File: config.mk
export PLATFORM = ihp-sg13g2
export DESIGN_NAME = spike_rate_decoder
export DESIGN_NICKNAME = d
export VERILOG_FILES = /design/src/rtl/spike_rate_decoder.sv
export SDC_FILE = /design/constraint.sdc
export NUM_CORES = 1
export LEC_CHECK = 0
export ABC_CLOCK_PERIOD_IN_PS = 1400
export BUFFER_PORTS_ARGS = -buffer_cell sg13g2_buf_2
export CORE_MARGIN = 20
export CORE_UTILIZATION = 57
export CTS_CLUSTER_DIAMETER = 100
export DETAILED_ROUTE_END_ITERATION = 7
export GPL_TIMING_DRIVEN = 1
export PLACE_DENSITY = 0.81
export SETUP_SLACK_MARGIN = 0.5
export SYNTH_ARGS = -nofsm -noshare
export SYNTH_HDL_FRONTEND = slang
export SYNTH_SLANG_ARGS = --single-unit
File: constraint.sdc
create_clock -name clk -period 1.4 [get_ports clk]
set_input_delay 0.14 -clock clk [delete_from_list [all_inputs] [get_ports clk]]
set_output_delay 0.14 -clock clk [all_outputs]
set_load 0.1 [all_outputs]
File: src/rtl/spike_rate_decoder.sv
// Spike decoder: turns a 1-bit spike train back into numbers.
// Rate code = spikes per WINDOW-cycle window, handed off with valid/ack.
// Timing code = inter-spike interval in cycles, flagged by a 1-cycle pulse.
// Both counters saturate at 2^CNT_W-1.
module spike_rate_decoder #(
    parameter int WINDOW = 200,
    parameter int CNT_W  = 8
) (
    input  logic             clk,
    input  logic             rst,
    input  logic             en,
    input  logic             spike,
    output logic [CNT_W-1:0] rate,
    output logic             rate_valid,
    input  logic             rate_ack,
    output logic             overrun,
    output logic [CNT_W-1:0] isi,
    output logic             isi_valid
);

    localparam int WIN_W = (WINDOW > 2) ? $clog2(WINDOW) : 1;
    localparam logic [WIN_W-1:0] WIN_LAST = WIN_W'(WINDOW - 1);
    localparam logic [CNT_W-1:0] CNT_MAX  = {CNT_W{1'b1}};
    localparam logic [CNT_W-1:0] CNT_ONE  = CNT_W'(1);

    typedef enum logic {
        IDLE,
        COUNT
    } state_t;

    state_t           state;
    state_t           state_next;
    logic             counting;
    logic             window_end;
    logic [WIN_W-1:0] win_cnt;
    logic [CNT_W-1:0] spk_cnt;
    logic [CNT_W-1:0] spk_sum;
    logic [CNT_W-1:0] isi_cnt;
    logic [CNT_W-1:0] isi_inc;
    logic             first_seen;

    // State register: IDLE while disabled, COUNT while decoding.
    always_ff @(posedge clk or posedge rst) begin
        if (rst) begin
            state <= IDLE;
        end else begin
            state <= state_next;
        end
    end

    // Next state; counting is only true on cycles that actually accumulate.
    always_comb begin
        state_next = state;
        counting   = 1'b0;
        case (state)
            IDLE: begin
                if (en) begin
                    state_next = COUNT;
                end
            end
            COUNT: begin
                if (!en) begin
                    state_next = IDLE;
                end else begin
                    counting = 1'b1;
                end
            end
            default: state_next = IDLE;
        endcase
    end

    // Saturating next values and the last-window-cycle flag.
    always_comb begin
        window_end = counting && (win_cnt == WIN_LAST);
        spk_sum    = (spike && (spk_cnt != CNT_MAX)) ? spk_cnt + CNT_ONE : spk_cnt;
        isi_inc    = (isi_cnt != CNT_MAX) ? isi_cnt + CNT_ONE : isi_cnt;
    end

    // Window and spike counters; held at zero outside COUNT so entry starts clean.
    always_ff @(posedge clk or posedge rst) begin
        if (rst) begin
            win_cnt <= '0;
            spk_cnt <= '0;
        end else if (!counting) begin
            win_cnt <= '0;
            spk_cnt <= '0;
        end else if (window_end) begin
            win_cnt <= '0;
            spk_cnt <= '0;
        end else begin
            win_cnt <= win_cnt + WIN_W'(1);
            spk_cnt <= spk_sum;
        end
    end

    // Interval tracking; the first spike after entry only arms the measurement.
    always_ff @(posedge clk or posedge rst) begin
        if (rst) begin
            isi_cnt    <= '0;
            first_seen <= 1'b0;
            isi        <= '0;
            isi_valid  <= 1'b0;
        end else begin
            isi_valid <= 1'b0;
            if (!counting) begin
                isi_cnt    <= '0;
                first_seen <= 1'b0;
            end else if (spike) begin
                isi_cnt    <= CNT_ONE;
                first_seen <= 1'b1;
                if (first_seen) begin
                    isi       <= isi_cnt;
                    isi_valid <= 1'b1;
                end
            end else begin
                isi_cnt <= isi_inc;
            end
        end
    end

    // Rate hand-off: a new sample always wins over a same-cycle ack; losing an unacked one sets overrun.
    always_ff @(posedge clk or posedge rst) begin
        if (rst) begin
            rate       <= '0;
            rate_valid <= 1'b0;
            overrun    <= 1'b0;
        end else if (window_end) begin
            rate       <= spk_sum;
            rate_valid <= 1'b1;
            if (rate_valid && !rate_ack) begin
                overrun <= 1'b1;
            end
        end else if (rate_valid && rate_ack) begin
            rate_valid <= 1'b0;
        end
    end

endmodule
File: ihp-sg13g2_excerpts/config.mk
# Excerpt of ihp-sg13g2/config.mk
# The design's config.mk overrides what is set with ?=.
export DONT_USE_CELLS += \
sg13g2_lgcp_1 \
sg13g2_sighold \
sg13g2_slgcp_1 \
sg13g2_dfrbp_2
export IO_PLACER_V ?= Metal2
export IO_PLACER_H ?= Metal3
export MIN_ROUTING_LAYER    ?= Metal2
export MAX_ROUTING_LAYER    ?= Metal5
File: ihp-sg13g2_excerpts/tech.lef
# Excerpt of ihp-sg13g2/lef/sg13g2_tech.lef
LAYER Metal1
  TYPE ROUTING ;
  DIRECTION HORIZONTAL ;
  PITCH 0.42 ;
  WIDTH 0.16 ;
END Metal1
LAYER Metal2
  TYPE ROUTING ;
  DIRECTION VERTICAL ;
  PITCH 0.48 ;
  WIDTH 0.20 ;
END Metal2
LAYER Metal3
  TYPE ROUTING ;
  DIRECTION HORIZONTAL ;
  PITCH 0.42 ;
  WIDTH 0.20 ;
END Metal3
LAYER Metal4
  TYPE ROUTING ;
  DIRECTION VERTICAL ;
  PITCH 0.48 ;
  WIDTH 0.20 ;
END Metal4
LAYER Metal5
  TYPE ROUTING ;
  DIRECTION HORIZONTAL ;
  PITCH 0.42 ;
  WIDTH 0.20 ;
END Metal5
# Excerpt of ihp-sg13g2/lef/sg13g2_stdcell.lef
SITE CoreSite
  CLASS CORE ;
  SIZE 0.48 BY 3.78 ;
END CoreSite
File: ihp-sg13g2_excerpts/setRC.tcl
# Excerpt of ihp-sg13g2/setRC.tcl
# Resistance in kohm and capacitance in pF, per um of wire. Final timing uses extracted values instead.
set_layer_rc -layer Metal2 -resistance 2.53519E-03 -capacitance 1.69121E-04
set_layer_rc -layer Metal3 -resistance 1.54329E-03 -capacitance 1.82832E-04
set_layer_rc -layer Metal4 -resistance 6.31424E-04 -capacitance 1.66454E-04
set_layer_rc -layer Metal5 -resistance 6.84051E-04 -capacitance 8.57431E-05
set_wire_rc -signal -resistance 2.07259E-03 -capacitance 1.73072E-04
set_wire_rc -clock -resistance 2.48603E-03 -capacitance 1.44812E-04
File: ihp-sg13g2_excerpts/cells.lib
/* Parts of the Liberty data used for synthesis and timing (excerpt, values as in the source). It
   holds, for a selection of cell families, the type with the most total area after synthesis. It
   also covers part of the worst setup path after synthesis. Some of that path's arcs have their
   delay table, with only the index points near the path's slews and loads. Everything else is left
   out. */
/* ihp-sg13g2/lib/sg13g2_stdcell_typ_1p20V_25C.lib */
library (sg13g2_stdcell_typ_1p20V_25C) {
  delay_model : table_lookup;
  capacitive_load_unit (1,pf);
  leakage_power_unit : "1pW";
  time_unit : "1ns";
  voltage_unit : "1V";
  input_threshold_pct_fall : 50;
  input_threshold_pct_rise : 50;
  nom_temperature : 25;
  nom_voltage : 1.2;
  output_threshold_pct_fall : 50;
  output_threshold_pct_rise : 50;
  slew_lower_threshold_pct_fall : 20;
  slew_lower_threshold_pct_rise : 20;
  slew_upper_threshold_pct_fall : 80;
  slew_upper_threshold_pct_rise : 80;
  operating_conditions (sg13g2_stdcell_typ_1p20V_25C) {
    process : 1;
    temperature : 25;
    voltage : 1.2;
  }
  lu_table_template (TIMING_DELAY_7x7ds1) {
    variable_1 : input_net_transition;
    variable_2 : total_output_net_capacitance;
  }
  cell (sg13g2_and3_1) {
    area : 12.7008;
    pin (X) {
      direction : "output";
      function : "(A*B*C)";
      max_capacitance : 0.3;
      timing () {
        related_pin : "A";
        timing_sense : positive_unate;
        timing_type : combinational;
        cell_rise (TIMING_DELAY_7x7ds1) {
          index_1 ("0.0186, 0.0966");
          index_2 ("0.001, 0.0234");
          values ( \
            "0.0899004, 0.165508", \
            "0.1217, 0.197818" \
          );
        }
      }
    }
    pin (A) {
      direction : "input";
      capacitance : 0.00253572;
    }
    pin (B) {
      direction : "input";
      capacitance : 0.00251441;
    }
    pin (C) {
      direction : "input";
      capacitance : 0.00252248;
    }
  }
  cell (sg13g2_buf_4) {
    area : 14.5152;
    pin (X) {
      direction : "output";
      function : "A";
      max_capacitance : 1.2;
      timing () {
        related_pin : "A";
        timing_sense : positive_unate;
        timing_type : combinational;
        cell_fall (TIMING_DELAY_7x7ds1) {
          index_1 ("0.0186, 0.0966");
          index_2 ("0.001, 0.0936");
          values ( \
            "0.0624446, 0.126646", \
            "0.0998451, 0.165055" \
          );
        }
      }
    }
    pin (A) {
      direction : "input";
      capacitance : 0.00370215;
    }
  }
  cell (sg13g2_dfrbpq_1) {
    area : 48.9888;
    cell_leakage_power : 510.516;
    pin (Q) {
      direction : "output";
      function : "IQ";
      max_capacitance : 0.3;
      timing () {
        related_pin : "CLK";
        timing_sense : non_unate;
        timing_type : rising_edge;
        cell_rise (TIMING_DELAY_7x7ds1) {
          index_1 ("0.0186, 0.0966");
          index_2 ("0.001, 0.0234");
          values ( \
            "0.156312, 0.221556", \
            "0.193883, 0.259702" \
          );
        }
      }
    }
    pin (CLK) {
      direction : "input";
      capacitance : 0.00276968;
    }
    pin (D) {
      direction : "input";
      capacitance : 0.00141962;
    }
    pin (RESET_B) {
      direction : "input";
      capacitance : 0.00508666;
    }
    ff (IQ,IQN) {
      clear : "RESET_B'";
      clocked_on : "CLK";
      next_state : "D";
    }
  }
  cell (sg13g2_nand4_1) {
    area : 10.8864;
    pin (Y) {
      direction : "output";
      function : "!(A*B*C*D)";
      max_capacitance : 0.3;
      timing () {
        related_pin : "B";
        timing_sense : negative_unate;
        timing_type : combinational;
        cell_fall (TIMING_DELAY_7x7ds1) {
          index_1 ("0.0186, 0.0966, 0.174");
          index_2 ("0.001, 0.0234, 0.039");
          values ( \
            "0.0712232, 0.249198, 0.371532", \
            "0.0971045, 0.281225, 0.404159", \
            "0.115536, 0.311595, 0.435433" \
          );
        }
      }
    }
    pin (A) {
      direction : "input";
      capacitance : 0.00287103;
    }
    pin (B) {
      direction : "input";
      capacitance : 0.00301034;
    }
    pin (C) {
      direction : "input";
      capacitance : 0.00302907;
    }
    pin (D) {
      direction : "input";
      capacitance : 0.00299934;
    }
  }
  cell (sg13g2_nor2_1) {
    area : 7.2576;
    cell_leakage_power : 82.9235;
    pin (Y) {
      direction : "output";
      function : "!(A+B)";
      max_capacitance : 0.3;
    }
    pin (A) {
      direction : "input";
      capacitance : 0.00304068;
    }
    pin (B) {
      direction : "input";
      capacitance : 0.00291906;
    }
  }
  cell (sg13g2_o21ai_1) {
    area : 9.072;
    cell_leakage_power : 126.64;
    pin (Y) {
      direction : "output";
      function : "!((A1+A2)*B1)";
      max_capacitance : 0.3;
    }
    pin (A1) {
      direction : "input";
      capacitance : 0.00337155;
    }
    pin (A2) {
      direction : "input";
      capacitance : 0.0033406;
    }
    pin (B1) {
      direction : "input";
      capacitance : 0.00320963;
    }
  }
}
# Word-level counts from Yosys, hierarchy flattened
# Cells that the tools add are included.
# totals
regBits	45
input_bits	5
output_inout_bits	19
wordCells	43
# op_classes
n_addsub	3
n_eq_ne	5
muxes	17
n_reduce_logical	8
# ops
operator	count
8-bit 2-to-1 mux	8
8-bit by 1-bit adder with 8-bit output, second input constant	3
8-bit != test, second input constant	2
1-bit 2-to-1 mux	9
8-bit equality test, second input constant	1
1-bit logical AND	4
3-bit by 2-bit != test with 1-bit output, second input constant	1
3-bit AND reduction	1
2-bit != test, second input constant	1
2-bit AND reduction	1
2-bit nonzero test	1
1-bit zero test	1

# Longest topological paths before layout
# logic_depth
word_depth	5
mapped_depth	6
mapped_depth_nobuf	4

# Least setup slack after synthesis
# Ideal clock, no wire load.
# synth_path
path_kind	reg2reg
startpoint	reg win_cnt[0]
endpoint	reg rate[3]
setup_time_ns	0.127
arrival_time_ns	0.786
required_ns	1.273
slack_ns	0.487
path_stages_with_launch	7
n_path_buf	2
cell_sequence	dfrbpq_1 and3_1 buf_8 nand4_1 or2_1 buf_4 o21ai_1
# synth_via
elab_chain_cells	2
# synth_rtl
item	line	rtl
start: declaration	35	logic [WIN_W-1:0] win_cnt;
start signal: assignment	91	win_cnt <= win_cnt + WIN_W'(1);
8-bit equality test	74	window_end = counting && (win_cnt == WIN_LAST);
1-bit logical AND	74	
end signal: assignment	128	rate <= spk_sum;
end: declaration	13	output logic [CNT_W-1:0] rate,
# No other way between the ends.
# A chain may end at the register's enable or synchronous reset.

# Worst setup path in the final report
# Same ends and word-level chain as after synthesis.

# The excerpt's cells in the synthesized netlist
# synth_cells_by_type
cell	count	total_area_um2
dfrbpq_1	45	2204.5
nor2_1	28	203.2
o21ai_1	18	163.3
nand4_1	7	76.2
and3_1	4	50.8
buf_4	1	14.5
other types (19)	85	856.4
total	188	3568.9

# Worst setup path after synthesis, arc by arc
# Ideal clock, no wire load.
# synth_path_start
path_kind	reg2reg
launch_clk_at_ns	0.0000
# synth_path_arcs
cell	pins	edges	input_slew_ns	output_load_pF	arc_delay_ns
dfrbpq_1	CLK -> Q	rise -> rise	0.0000	0.0141	0.1855
and3_1	A -> X	rise -> rise	0.0675	0.0087	0.1360
buf_8	A -> X	rise -> rise	0.0545	0.0238	0.0822
nand4_1	B -> Y	rise -> fall	0.0270	0.0051	0.1067
or2_1	B -> X	fall -> fall	0.0984	0.0036	0.1260
buf_4	A -> X	fall -> fall	0.0310	0.0221	0.0831
o21ai_1	A2 -> Y	fall -> rise	0.0321	0.0014	0.0665
# synth_capture
arrival_time_ns	0.7860
required_ns	1.2730
slack_ns	0.4871

==> results.yml <==
run_status:
  status: "finished, final reports clean"
sta:
  fin_skew_ns: 0.008058
  finalCritPeriodShare: 0.6962
  period_needed_ns: 0.9746
  holdWs_ns: 0.1267
  layout_setup_ws_ns: 0.4254
  drv_fanout: 0
  worstMarginPinSlew_ns: 0.2330
  maxSlewHeadroom: 0.9071
  setup_tns_ns: 0
  max_freq_mhz: 1026
  setup_violations: 0
  rsz0062_at_grt: "true"
  hold_viol_final: 0
  slew_violations: 0
placement:
  place_ws_ns: 0.2347
  port_buffers: 23
  dp_cells: 214
  hpwl_um: 4040
  place_congestion: 0.4794
clock_network:
  cts_sinks: 45
  clk_pin_slew_worst_paths_ns: 0.05
  clk_latency_ns: 0.23
  cts_tree: "done"
  numCtsBuffers: 9
  clock_path_buffers: 2
  clockRootBuffer: "buf_4"
  cts.htree.levels: 3
worst_setup_path:
  worstPathCellList: "and3_2 > nand4_1 > or2_2 > o21ai_1"
  critPathCaptureType: "register"
  critPathMaxStageDelay_ns: 0.22
  crit_required_ns: 1.49
  crit_path_start_kind: "register"
  slowest_stage: "or2_2"
  worstPathMaxFanout: 7
  worstPathArrival_ns: 1.07
  critical_path_class: "register to register"
pwr:
  power_frac_seq: 0.731
  combPwrFrac: 0.034
  sw_frac_of_total: 0.1461
  power_density_nw_per_um2: 550.9
  vdd.ir_drop.worst_mv: 5.521
  clkPwrFrac: 0.234
  p_leak_uw: 0.1302
  switching_power_uw: 350.0
  intPower_uw: 2046
die:
  start_util: 0.5997
  io_pins: 24
  die_w_um: 119.1
  core-area_um2: 5951
  die_y_um: 119.1
  row_count: 20
  die_area_um2: 14190
  n_tap_cell: 0
flow_run:
  drv_cap: 0
detailed_routing:
  vias: 1589
  drc: 0
  drt_iter0_drc: 90
  avgRoutedWirePerCell_um: 23.91
  first_pass_iters: 4
  routed_wirelength_um: 6217
  dr_wl_metal4_um: 109
  drt-metal2-wl_um: 3632
  wl_metal3_um: 2476
  viasPerCell: 6.112
  ant_nets: 0
logic_synthesis:
  synthesis.nets: 193
  synth_cells: 188
  netlist_top_cells_area: "dfrbpq_1 62%, nor2_1 5.7%, o21ai_1 4.6%, mux2_1 3.6%, nand2_1 3.3%"
  syn_area_per_cell_um2: 18.98
  yosysSeqAreaShare: 0.6177
  syn_area_um2: 3569
  synth.distinct_cells: 25
  synth.top_cell.area_share: 0.6177
  synth_area_leader_cell: "dfrbpq_1"
  synth_seq_cells: 45
  synth-warning-count: 1
global_route:
  grt_max_degree: 9
  overflow: 0
  grt_pass1_wl_um: 9057
  grt_pass1_vias: 1477
  grt_usage: 0.05802
  antenna_found_initial: 0
finish:
  layout-drive-gt1-share: 0.3269
  diodes: 0
  syn2layout_area_growth_pct: 21.86
  layout.area.seq_um2: 2228
  utilization: 0.7308
  multiInputGateArea_um2: 1339
  final_cell_mix: "32 x dfrbpq_1, 32 x buf_2, 29 x buf_1"
  fillers: 240
  fin_cells: 260
  nNetsFinal: 260
hold_path:
  hp-class: "primary input to register"
-- routing by layer --
metal   vias to the layer above  share of wire  GRT usage
Metal4                        0          0.018          0
Metal2                      749           0.58     0.1566
Metal1                      811              -          -
Metal3                       29           0.40    0.08509
Metal5                        -              0          0
-- through the flow --
stage               power, µW  area [µm²]
floorplan                1816        3573
global placement         1836        3774
detailed placement       1839        3774
CTS                      2392        4139
global route             2457        4349
finish                   2396        4349
-- state kept, by name, summed over array words and instances, names as in the netlist --
name and cells:
first_seen 1, isi 8, isi_cnt 8, isi_valid 1
overrun 1, rate 8, rate_valid 1, spk_cnt 8
state 1, win_cnt 8
-- cell usage after synthesis --
master,number
xnor2_1,2
mux2_1,7
nor2b_1,3
nand4_1,7
buf_8,1
nor2_1,28
nor3_2,1
xor2_1,5
nor3_1,8
buf_2,4
inv_1,9
and3_1,4
o21ai_1,18
buf_4,1
nand2_2,1
a21oi_1,7
a21o_1,1
dfrbpq_1,45
and4_1,3
and2_1,7
or2_1,2
nand2b_1,2
nor4_1,1
nand3_1,5
nand2_1,16
-- worst paths after layout --
kind,start,endpoint,slack [ns],cells after the start
setup / recovery,win_cnt[0],rate[3],0.43,4
max in group asynchronous,rst,win_cnt[2],0.76,4
hold reg to reg,isi[1],isi[1],0.29,2
setup reg to reg,win_cnt[0],rate[3],0.43,4
hold / removal,rate_ack,rate_valid,0.13,3
min in group asynchronous,rst,isi[6],0.17,2
-- cell type report --
class | count | share of cell area
Sequential cell | 45 | 0.5123
Multi-Input combinational cell | 128 | 0.3079
Timing Repair Buffer | 62 | 0.1277
Clock buffer | 13 | 0.03671
Inverter | 9 | 0.01168
Clock inverter | 3 | 0.003755
-- cell families (layout without fill, tap and decap cells) --
family	Yosys count	count (layout)	synth area share
AND/OR/NAND/NOR	88	88	0.2166
flip-flops	45	45	0.6177
AO/OA/AOI/OAI	26	26	0.06711
buffers and inverters	15	87	0.03457
XOR/XNOR	7	7	0.02847
multiplexers	7	7	0.03559
-- worst max-delay path, delay by kind of cell, from the launching register on --
kind | cells | cell delay [ns]
AO/OA/AOI/OAI | 1 | 0.13
flip-flops | 1 | 0.19
AND/OR/NAND/NOR | 3 | 0.51
-- power by group through the flow --
stage / logic [µW] / clock network [µW] / registers [µW]
floorplan: 29.6 / 0 / 1790
global placement: 63.9 / 0 / 1770
detailed placement: 66.3 / 0 / 1770
CTS: 73.6 / 569 / 1750
global route: 88.0 / 618 / 1750
finish: 82.6 / 561 / 1750
-- timing repair --
item | in CTS | in global routing
gates resized for setup | 17 | 32
pin swaps | 11 | 22
hold buffers | 0 | 1
endpoints found under the setup margin | 32 | 34
setup buffers | 19 | 10
hold endpoints to repair | 0 | 1
(Power assumes the default switching activity.)
